**config.mk**
```make
export PLATFORM = ihp-sg13g2
export DESIGN_NAME = apb_master_flat
export DESIGN_NICKNAME = d
export VERILOG_FILES = /design/src/rtl/apb_pkg.sv /design/src/rtl/apb_master_if.sv /design/src/rtl/apb_wait_timer.sv /design/src/rtl/apb_master.sv /design/src/flat_wrapper.sv
export SDC_FILE = /design/constraint.sdc
export NUM_CORES = 1
export LEC_CHECK = 0
export BUFFER_PORTS_ARGS = -buffer_cell sg13g2_buf_2
export CELL_PAD_IN_SITES_DETAIL_PLACEMENT = 0
export CELL_PAD_IN_SITES_GLOBAL_PLACEMENT = 1
export CORE_UTILIZATION = 42
export DETAILED_ROUTE_END_ITERATION = 6
export HOLD_SLACK_MARGIN = 0.08
export PLACE_DENSITY = 0.95
export SLEW_MARGIN = 20
export SYNTH_ARGS = -nofsm -noshare
export SYNTH_HDL_FRONTEND = slang
export SYNTH_HIERARCHICAL = 1
export SYNTH_SLANG_ARGS = --single-unit
```
**constraint.sdc**
```tcl
create_clock -name PCLK -period 2.2 [get_ports PCLK]
set_input_delay 0.33 -clock PCLK [delete_from_list [all_inputs] [get_ports PCLK]]
set_output_delay 0.33 -clock PCLK [all_outputs]
set_load 0.01 [all_outputs]
```
**src/rtl/apb_pkg.sv**
```systemverilog
// apb_pkg: types and default widths shared by the APB blocks.
// Holds the initiator state encoding and the command/response record layouts.
package apb_pkg;

    localparam int unsigned APB_ADDR_W = 32;
    localparam int unsigned APB_DATA_W = 32;
    localparam int unsigned APB_STRB_W = APB_DATA_W / 8;

    // Initiator FSM: one APB transfer in flight at most.
    typedef enum logic [1:0] {
        IDLE   = 2'd0,
        SETUP  = 2'd1,
        ACCESS = 2'd2,
        RESP   = 2'd3
    } apb_state_e;

    // Command record at the default widths (for blocks that pass commands around).
    typedef struct packed {
        logic                  write;
        logic [APB_ADDR_W-1:0] addr;
        logic [APB_DATA_W-1:0] wdata;
        logic [APB_STRB_W-1:0] strb;
    } apb_cmd_t;

    // Response record at the default widths.
    typedef struct packed {
        logic [APB_DATA_W-1:0] rdata;
        logic                  err;
    } apb_rsp_t;

endpackage

```
**src/rtl/apb_master_if.sv**
```systemverilog
// apb_master_if: command stream, response stream and APB bus of one initiator.
// The master modport is the initiator's view; slave is the view of everything
// around it (command source, response sink and the APB peripheral).
interface apb_master_if
    import apb_pkg::*;
#(
    parameter int unsigned PADDR_SIZE = APB_ADDR_W,
    parameter int unsigned PDATA_SIZE = APB_DATA_W
);
    localparam int unsigned PSTRB_SIZE = PDATA_SIZE / 8;

    // Command stream
    logic                  cmd_valid;
    logic                  cmd_ready;
    logic                  cmd_write;
    logic [PADDR_SIZE-1:0] cmd_addr;
    logic [PDATA_SIZE-1:0] cmd_wdata;
    logic [PSTRB_SIZE-1:0] cmd_strb;

    // Response stream
    logic                  rsp_valid;
    logic                  rsp_ready;
    logic [PDATA_SIZE-1:0] rsp_rdata;
    logic                  rsp_err;

    // APB bus
    logic                  PSEL;
    logic                  PENABLE;
    logic                  PWRITE;
    logic [PADDR_SIZE-1:0] PADDR;
    logic [PDATA_SIZE-1:0] PWDATA;
    logic [PSTRB_SIZE-1:0] PSTRB;
    logic [PDATA_SIZE-1:0] PRDATA;
    logic                  PREADY;
    logic                  PSLVERR;

    modport master (
        input  cmd_valid, cmd_write, cmd_addr, cmd_wdata, cmd_strb,
        output cmd_ready,
        output rsp_valid, rsp_rdata, rsp_err,
        input  rsp_ready,
        output PSEL, PENABLE, PWRITE, PADDR, PWDATA, PSTRB,
        input  PRDATA, PREADY, PSLVERR
    );

    modport slave (
        output cmd_valid, cmd_write, cmd_addr, cmd_wdata, cmd_strb,
        input  cmd_ready,
        input  rsp_valid, rsp_rdata, rsp_err,
        output rsp_ready,
        input  PSEL, PENABLE, PWRITE, PADDR, PWDATA, PSTRB,
        output PRDATA, PREADY, PSLVERR
    );

endinterface

```
**src/rtl/apb_wait_timer.sv**
```systemverilog
// apb_wait_timer: counts APB wait states of the current access phase.
// clear restarts the count; expired is raised during the wait cycle that
// brings the count up to LIMIT, so the access ends after exactly LIMIT
// wait cycles.
module apb_wait_timer #(
    parameter int unsigned LIMIT = 16
) (
    input  logic clk,
    input  logic rst,
    input  logic clear,
    input  logic enable,
    output logic expired
);
    // The count only ever holds 0..LIMIT-1; the LIMIT-th wait ends the access.
    localparam int unsigned CNT_W = (LIMIT > 1) ? $clog2(LIMIT) : 1;

    logic [CNT_W-1:0] count_q, count_d;

    // Terminal wait cycle and next count value.
    always_comb begin
        expired = enable && (count_q == CNT_W'(LIMIT - 1));
        count_d = count_q;
        if (clear) begin
            count_d = '0;
        end else if (enable && !expired) begin
            count_d = count_q + CNT_W'(1);
        end
    end

    // Count register.
    always_ff @(posedge clk) begin
        if (rst) begin
            count_q <= '0;
        end else begin
            count_q <= count_d;
        end
    end

endmodule

```
**src/rtl/apb_master.sv**
```systemverilog
// apb_master: single-outstanding APB4 initiator.
// Turns a valid/ready command stream into APB setup/access transfers and
// returns read data plus error status on a valid/ready response stream.
// Optional feature macro: APB_MASTER_TIMEOUT_EN abandons an access after
// TIMEOUT_CYCLES wait states and reports it as an error response.
module apb_master
    import apb_pkg::*;
#(
    parameter int unsigned PADDR_SIZE     = APB_ADDR_W,
    parameter int unsigned PDATA_SIZE     = APB_DATA_W,
    parameter int unsigned TIMEOUT_CYCLES = 16
) (
    input  logic         PCLK,
    input  logic         PRESET,
    apb_master_if.master bus
);
    localparam int unsigned PSTRB_SIZE = PDATA_SIZE / 8;

    apb_state_e            state_q,  state_d;
    logic [PADDR_SIZE-1:0] paddr_q,  paddr_d;
    logic                  pwrite_q, pwrite_d;
    logic [PDATA_SIZE-1:0] pwdata_q, pwdata_d;
    logic [PSTRB_SIZE-1:0] pstrb_q,  pstrb_d;
    logic [PDATA_SIZE-1:0] rdata_q,  rdata_d;
    logic                  err_q,    err_d;
    logic                  timeout_hit;

`ifdef APB_MASTER_TIMEOUT_EN
    // Wait-state limit: restarted in SETUP, counts ACCESS cycles with PREADY low.
    apb_wait_timer #(
        .LIMIT (TIMEOUT_CYCLES)
    ) u_wait_timer (
        .clk     (PCLK),
        .rst     (PRESET),
        .clear   (state_q == SETUP),
        .enable  ((state_q == ACCESS) && !bus.PREADY),
        .expired (timeout_hit)
    );
`else
    // Without the limit an access waits for PREADY forever.
    assign timeout_hit = 1'b0;

    // TIMEOUT_CYCLES only has meaning when the limit is built in.
    logic unused_timeout_cfg;
    assign unused_timeout_cfg = ^TIMEOUT_CYCLES;
`endif

    // Next-state and next-value logic for the transfer sequencer.
    always_comb begin
        // NOTE: every _d starts from its held value, so no branch can leave one
        // unassigned and infer a latch.
        state_d  = state_q;
        paddr_d  = paddr_q;
        pwrite_d = pwrite_q;
        pwdata_d = pwdata_q;
        pstrb_d  = pstrb_q;
        rdata_d  = rdata_q;
        err_d    = err_q;

        case (state_q)
            IDLE: begin
                if (bus.cmd_valid) begin
                    paddr_d  = bus.cmd_addr;
                    pwrite_d = bus.cmd_write;
                    // Reads drive no data and no strobes.
                    pwdata_d = bus.cmd_write ? bus.cmd_wdata : '0;
                    pstrb_d  = bus.cmd_write ? bus.cmd_strb  : '0;
                    state_d  = SETUP;
                end
            end
            SETUP: begin
                state_d = ACCESS;
            end
            ACCESS: begin
                // PREADY on the terminal wait cycle still completes normally.
                if (bus.PREADY) begin
                    rdata_d = pwrite_q ? '0 : bus.PRDATA;
                    err_d   = bus.PSLVERR;
                    state_d = RESP;
                end else if (timeout_hit) begin
                    rdata_d = '0;
                    err_d   = 1'b1;
                    state_d = RESP;
                end
            end
            RESP: begin
                if (bus.rsp_ready) begin
                    state_d = IDLE;
                end
            end
            default: begin
                state_d = IDLE;
            end
        endcase
    end

    // State and datapath registers.
    always_ff @(posedge PCLK) begin
        // NOTE: non-blocking assignments so every flop samples pre-edge values
        // regardless of statement order.
        if (PRESET) begin
            state_q  <= IDLE;
            paddr_q  <= '0;
            pwrite_q <= 1'b0;
            pwdata_q <= '0;
            pstrb_q  <= '0;
            rdata_q  <= '0;
            err_q    <= 1'b0;
        end else begin
            state_q  <= state_d;
            paddr_q  <= paddr_d;
            pwrite_q <= pwrite_d;
            pwdata_q <= pwdata_d;
            pstrb_q  <= pstrb_d;
            rdata_q  <= rdata_d;
            err_q    <= err_d;
        end
    end

    // Handshake and APB controls decode straight from the registered state.
    assign bus.cmd_ready = (state_q == IDLE);
    assign bus.PSEL      = (state_q == SETUP) || (state_q == ACCESS);
    assign bus.PENABLE   = (state_q == ACCESS);
    assign bus.rsp_valid = (state_q == RESP);

    assign bus.PADDR     = paddr_q;
    assign bus.PWRITE    = pwrite_q;
    assign bus.PWDATA    = pwdata_q;
    assign bus.PSTRB     = pstrb_q;
    assign bus.rsp_rdata = rdata_q;
    assign bus.rsp_err   = err_q;

endmodule

```
**src/flat_wrapper.sv**
```systemverilog
// flat-port wrapper written by rule: the top's interface ports become plain ports
module apb_master_flat import apb_pkg::*;
#(
    parameter int unsigned PADDR_SIZE     = APB_ADDR_W,
    parameter int unsigned PDATA_SIZE     = APB_DATA_W,
    parameter int unsigned TIMEOUT_CYCLES = 16
)
  (PCLK, PRESET, bus_cmd_valid, bus_cmd_write, bus_cmd_addr, bus_cmd_wdata, bus_cmd_strb, bus_cmd_ready, bus_rsp_valid, bus_rsp_rdata, bus_rsp_err, bus_rsp_ready, bus_PSEL, bus_PENABLE, bus_PWRITE, bus_PADDR, bus_PWDATA, bus_PSTRB, bus_PRDATA, bus_PREADY, bus_PSLVERR);
  apb_master_if #(.PADDR_SIZE(PADDR_SIZE), .PDATA_SIZE(PDATA_SIZE)) bus_i ();
  input  logic PCLK;
  input  logic PRESET;
  input wire logic [$bits(bus_i.cmd_valid)-1:0] bus_cmd_valid;
  input wire logic [$bits(bus_i.cmd_write)-1:0] bus_cmd_write;
  input wire logic [$bits(bus_i.cmd_addr)-1:0] bus_cmd_addr;
  input wire logic [$bits(bus_i.cmd_wdata)-1:0] bus_cmd_wdata;
  input wire logic [$bits(bus_i.cmd_strb)-1:0] bus_cmd_strb;
  output wire logic [$bits(bus_i.cmd_ready)-1:0] bus_cmd_ready;
  output wire logic [$bits(bus_i.rsp_valid)-1:0] bus_rsp_valid;
  output wire logic [$bits(bus_i.rsp_rdata)-1:0] bus_rsp_rdata;
  output wire logic [$bits(bus_i.rsp_err)-1:0] bus_rsp_err;
  input wire logic [$bits(bus_i.rsp_ready)-1:0] bus_rsp_ready;
  output wire logic [$bits(bus_i.PSEL)-1:0] bus_PSEL;
  output wire logic [$bits(bus_i.PENABLE)-1:0] bus_PENABLE;
  output wire logic [$bits(bus_i.PWRITE)-1:0] bus_PWRITE;
  output wire logic [$bits(bus_i.PADDR)-1:0] bus_PADDR;
  output wire logic [$bits(bus_i.PWDATA)-1:0] bus_PWDATA;
  output wire logic [$bits(bus_i.PSTRB)-1:0] bus_PSTRB;
  input wire logic [$bits(bus_i.PRDATA)-1:0] bus_PRDATA;
  input wire logic [$bits(bus_i.PREADY)-1:0] bus_PREADY;
  input wire logic [$bits(bus_i.PSLVERR)-1:0] bus_PSLVERR;
  assign bus_i.cmd_valid = bus_cmd_valid;
  assign bus_i.cmd_write = bus_cmd_write;
  assign bus_i.cmd_addr = bus_cmd_addr;
  assign bus_i.cmd_wdata = bus_cmd_wdata;
  assign bus_i.cmd_strb = bus_cmd_strb;
  assign bus_cmd_ready = bus_i.cmd_ready;
  assign bus_rsp_valid = bus_i.rsp_valid;
  assign bus_rsp_rdata = bus_i.rsp_rdata;
  assign bus_rsp_err = bus_i.rsp_err;
  assign bus_i.rsp_ready = bus_rsp_ready;
  assign bus_PSEL = bus_i.PSEL;
  assign bus_PENABLE = bus_i.PENABLE;
  assign bus_PWRITE = bus_i.PWRITE;
  assign bus_PADDR = bus_i.PADDR;
  assign bus_PWDATA = bus_i.PWDATA;
  assign bus_PSTRB = bus_i.PSTRB;
  assign bus_i.PRDATA = bus_PRDATA;
  assign bus_i.PREADY = bus_PREADY;
  assign bus_i.PSLVERR = bus_PSLVERR;
  apb_master #(.PADDR_SIZE(PADDR_SIZE), .PDATA_SIZE(PDATA_SIZE), .TIMEOUT_CYCLES(TIMEOUT_CYCLES)) u_core (.PCLK(PCLK), .PRESET(PRESET), .bus(bus_i));
endmodule
```
## Yosys cells after proc, flatten, opt, wreduce, memory -nomap -nowiden

Index checks and enable logic that the tools add are counted.

| operators by class | value |
|---|---|
| equal/unequal tests | 6 |
| multiplexer cells | 9 |
| reductions and logical operators | 5 |

Operators with widths:

| kind | count |
|---|---|
| 2-to-1 mux 32 bit | 3 |
| case mux 2 bit (4 select lines) | 1 |
| 2-to-1 mux 2 bit | 3 |
| == test 2 bit, second input constant | 2 |
| 2-to-1 mux 4 bit | 1 |
| != test 2 x 1 -> 1 bit, second input constant | 2 |
| AND reduction 2 bit | 2 |
| AND reduction 3 bit | 1 |
| == test 2 x 1 -> 1 bit, second input constant | 1 |
| logical NOT 2 bit | 1 |
| != test 2 bit, second input constant | 1 |
| logical OR 1 bit | 1 |
| 2-to-1 mux 1 bit | 1 |

| word-level totals | value |
|---|---|
| bits in registers | 104 |
| output and inout port bits | 106 |

## Logic depth before layout (Yosys ltp)

| logic depth | value |
|---|---|
| depth in word-level cells | 3 |
| mapped depth | 6 |
| mapped depth without buffers | 4 |

## Worst setup path after synthesis

OpenSTA, ideal clock, no wires.

| path | value |
|---|---|
| kind | input -> register |
| start point | input bus_cmd_valid |
| end point | register u_core.pwdata_q[21], in the netlist u_core/bus.PWDATA[21] |
| library setup time | 126 ps |
| data arrival time | 809 ps |
| required time | 2074 ps |
| path slack | 1265 ps |
| stages on the path | 6 |
| buffers on the path | 3 |
| cells stage by stage | buf_4 > inv_2 > buf_4 > buf_2 > o21ai_1 > a21oi_1 |

| on the way | value |
|---|---|
| cells in the longest elaborated chain, start to end | 1 |

RTL lines:

| element | RTL line | text |
|---|---|---|
| start: declaration | flat_wrapper.sv:12 | `input wire logic [$bits(bus_i.cmd_valid)-1:0] bus_cmd_valid;` |
| AND reduction 2 bit (no source line) | -- |  |
| end signal: assignment | apb_master.sv:113 | `pwdata_q <= pwdata_d;` |
| end: declaration | apb_master.sv:22 | `logic [PDATA_SIZE-1:0] pwdata_q, pwdata_d;` |

Every way passes these cells.
A chain may end at the register's enable or synchronous reset.

## Final worst setup path

| path | value |
|---|---|
| start point | register u_core.state_q[0] |
| end point | output bus_cmd_ready |

| on the way | value |
|---|---|
| cells in the longest elaborated chain, start to end | 1 |

RTL lines:

| element | RTL line | text |
|---|---|---|
| start: declaration | apb_master.sv:19 | `apb_state_e state_q, state_d;` |
| start signal: assignment | apb_master.sv:110 | `state_q <= state_d;` |
| logical NOT 2 bit | apb_master.sv:121 | `assign bus.cmd_ready = (state_q == IDLE);` |
| end: declaration | flat_wrapper.sv:17 | `output wire logic [$bits(bus_i.cmd_ready)-1:0] bus_cmd_ready;` |

Every way passes these cells.

==> flow_summary.json <==
{
  "fin_nets": 944,
  "cp.required_ps": 1870,
  "crit_path_end_kind": "output port",
  "htree_levels": 4,
  "relSlewSlack": 0.885,
  "first_global_vias": 5034,
  "regArea_um2": 5090,
  "pre_cts_slack_ps": 737,
  "power_leakage_uw": 0.572,
  "slowest_delay_ps": 270,
  "detail-route-antenna-nets": 0,
  "post_route_cells_drive_above_1_share": 0.276,
  "dp_cells": 818,
  "synth.distinct_cells": 21,
  "start_util": 0.436,
  "crit_top_cell": "buf_1",
  "synth_warnings": 4,
  "slew_viol_final": 0,
  "cts-root-buf": "buf_8",
  "io_buffer_count": 212,
  "n_antenna_cell": 0,
  "period_share": 0.716,
  "synth_comb_area_leader": "compound AO/OA/AOI/OAI gates",
  "worstHoldPathCells": 3,
  "grt_util_all_layers": 0.0896,
  "synth-xor-area-share": 0.00165,
  "critical_path.slowest_cell": "or2_1",
  "fin_tns_setup_ps": 0,
  "rsz0062_at_grt": "no",
  "core-area_um2": 20200,
  "cp.depth": 5,
  "clock_latency_ps": 290,
  "achievable-frequency_mhz": 635,
  "gr-total-overflow": 0,
  "period_minus_slack_ps": 1580,
  "cts_tree": "done",
  "worst_slack_ps": 625,
  "place_area_um2": 11300,
  "path_cells": "or2_1 > inv_16 > buf_1 > buf_1 > buf_2",
  "yosysSeqAreaShare": 0.579,
  "reg2reg_depth": 6,
  "violations": "max-fanout violations",
  "holdCritPathClass": "in2reg",
  "synth-compound-area-share": 0.176,
  "cts_inserted_buffers": 17,
  "die_w_um": 180,
  "worstSetupStartpointType": "flip-flop",
  "drc": 0,
  "place.gp.congestion": 0.583,
  "setup_viol": 0,
  "io_pins": 213,
  "worstMarginPinSlew_ps": 288,
  "dieArea_um2": 32300,
  "worstSetupPathType": "reg2out",
  "n_fill_cell": 1094,
  "power.density_nw_per_um2": 397,
  "routedWlPerCell_um": 26.3,
  "multi_input_area_um2": 2960,
  "nWellTaps": 0,
  "grt_max_degree": 17,
  "drv_fanout": 1,
  "status": "finished with violations",
  "path_clk_slew_ps": 30,
  "cp.arrival_ps": 1250,
  "row_count": 37,
  "final_core_util": 0.601,
  "drtIter0Drc": 242,
  "synth_mux_area_frac": 0.00206,
  "cts_buffer_depth": 2,
  "cap_violations": 0,
  "synth-simple-area-share": 0.156,
  "cts.sinks": 104,
  "syn_area_per_cell_um2": 18.1,
  "num_vias": 4736,
  "cts_resized": 0,
  "routed_wl_um": 22200,
  "grt_pass1_wl_um": 33300,
  "synthToLayoutAreaGrowth_pct": 37.9,
  "finClkSkew_ps": 5.14,
  "synthCells": 486,
  "ir_drop_mv": 7.94,
  "firstDrtPassIters": 4,
  "crit_buf_inv": 4,
  "dp_hpwl_um": 18400,
  "final_cells": 843,
  "holdBufCountCts": 0,
  "ys_ff_latch": 104,
  "worstPathMaxFanout": 8,
  "finalHoldViolations": 0,
  "design_area_um2": 12100,
  "crit_family": "buffers and inverters",
  "antenna_found_initial": 0,
  "syn_area_um2": 8800,
  "vias_per_cell": 5.62,
  "die_h_um": 180,
  "cts_setup_buffers": 0
}
-- synthesized netlist by cell type --
library cell,number,area [um^2]
inv_2,1,7.26
and2_1,2,18.1
nand2_1,34,247
buf_2,12,109
buf_8,13,307
o21ai_1,69,626
inv_16,1,34.5
nand3b_1,1,12.7
tiehi,1,7.26
dfrbpq_1,104,5090
buf_4,3,43.5
or2_1,2,18.1
xor2_1,1,14.5
mux2_1,1,18.1
buf_1,33,240
inv_1,1,5.44
nand3_1,34,308
a21oi_1,102,925
nor3_1,1,9.07
nor2b_1,2,18.1
nand4_1,68,740
-- registers in the layout, summed over array words and instances, names as in the netlist --
register,count
u_core/bus.PWDATA,32
u_core/bus.PWRITE,1
u_core/bus.PSTRB,4
u_core/state_q,2
u_core/bus.rsp_err,1
u_core/bus.rsp_rdata,32
u_core/bus.PADDR,32
-- cell type report --
type,instances,share of cell area
clock inverter,8,0.00359
inverter,3,0.00389
sequential,104,0.420
clock buffer,17,0.0617
tie,104,0.0622
multi-input combinational,317,0.243
timing repair buffer,290,0.205
-- worst reg2reg max path, stage by stage (launching register included) --
cell	delay [ps]
dfrbpq_1	240
or2_1	280
buf_1	230
buf_1	220
buf_1	220
o21ai_1	110
a21oi_1	70
-- final timing paths --
check,start,endpoint,slack (ps)
max,u_core/state_q[0],bus_cmd_ready,620
min,bus_cmd_addr[9],u_core/bus.PADDR[9],220
max reg2reg,u_core/state_q[0],u_core/bus.PWDATA[13],700
min reg2reg,u_core/bus.rsp_rdata[6],u_core/bus.rsp_rdata[6],290
-- where the power goes --
part	total, uW	internal (uW)	switching, uW
Combinational	464	179	285
Clock	1640	1100	538
Sequential	2720	2680	37.0
-- cell usage in the layout, fill, tap and decap left out, types with 2 or more instances in the layout --
cell	n
buf_1	76
or2_1	2
buf_16	16
inv_1	9
buf_2	214
nand3_1	34
a21oi_1	102
nand4_1	68
dfrbpq_1	104
nor2b_1	2
nand2_1	34
tiehi	104
and2_1	2
o21ai_1	69
-- metal layers --
metal   share of wire  GRT usage  routed length [um]  up-vias
Metal5              0          0                   0        -
Metal1              -          -                   -     2459
Metal2           0.50      0.207               11000     2202
Metal3           0.48      0.155               10800       75
Metal4          0.018   0.000699                 405        0
-- metrics by stage --
stage,total power (uW),hold WS (ps)
finish,4820,216
floorplan,3030,298
global placement,3180,280
global route,4980,193
detailed placement,3200,288
CTS,4850,198
-- cell families (layout without fill, tap and decap cells) --
kind of cell,count (synthesis),after routing
other cells,1,104
buf+inv,64,318
mux,1,1
xor+xnor,1,1
flops,104,104
compound gates,171,171
simple gates,144,144
Note: power is estimated with default switching activity, not from simulation.
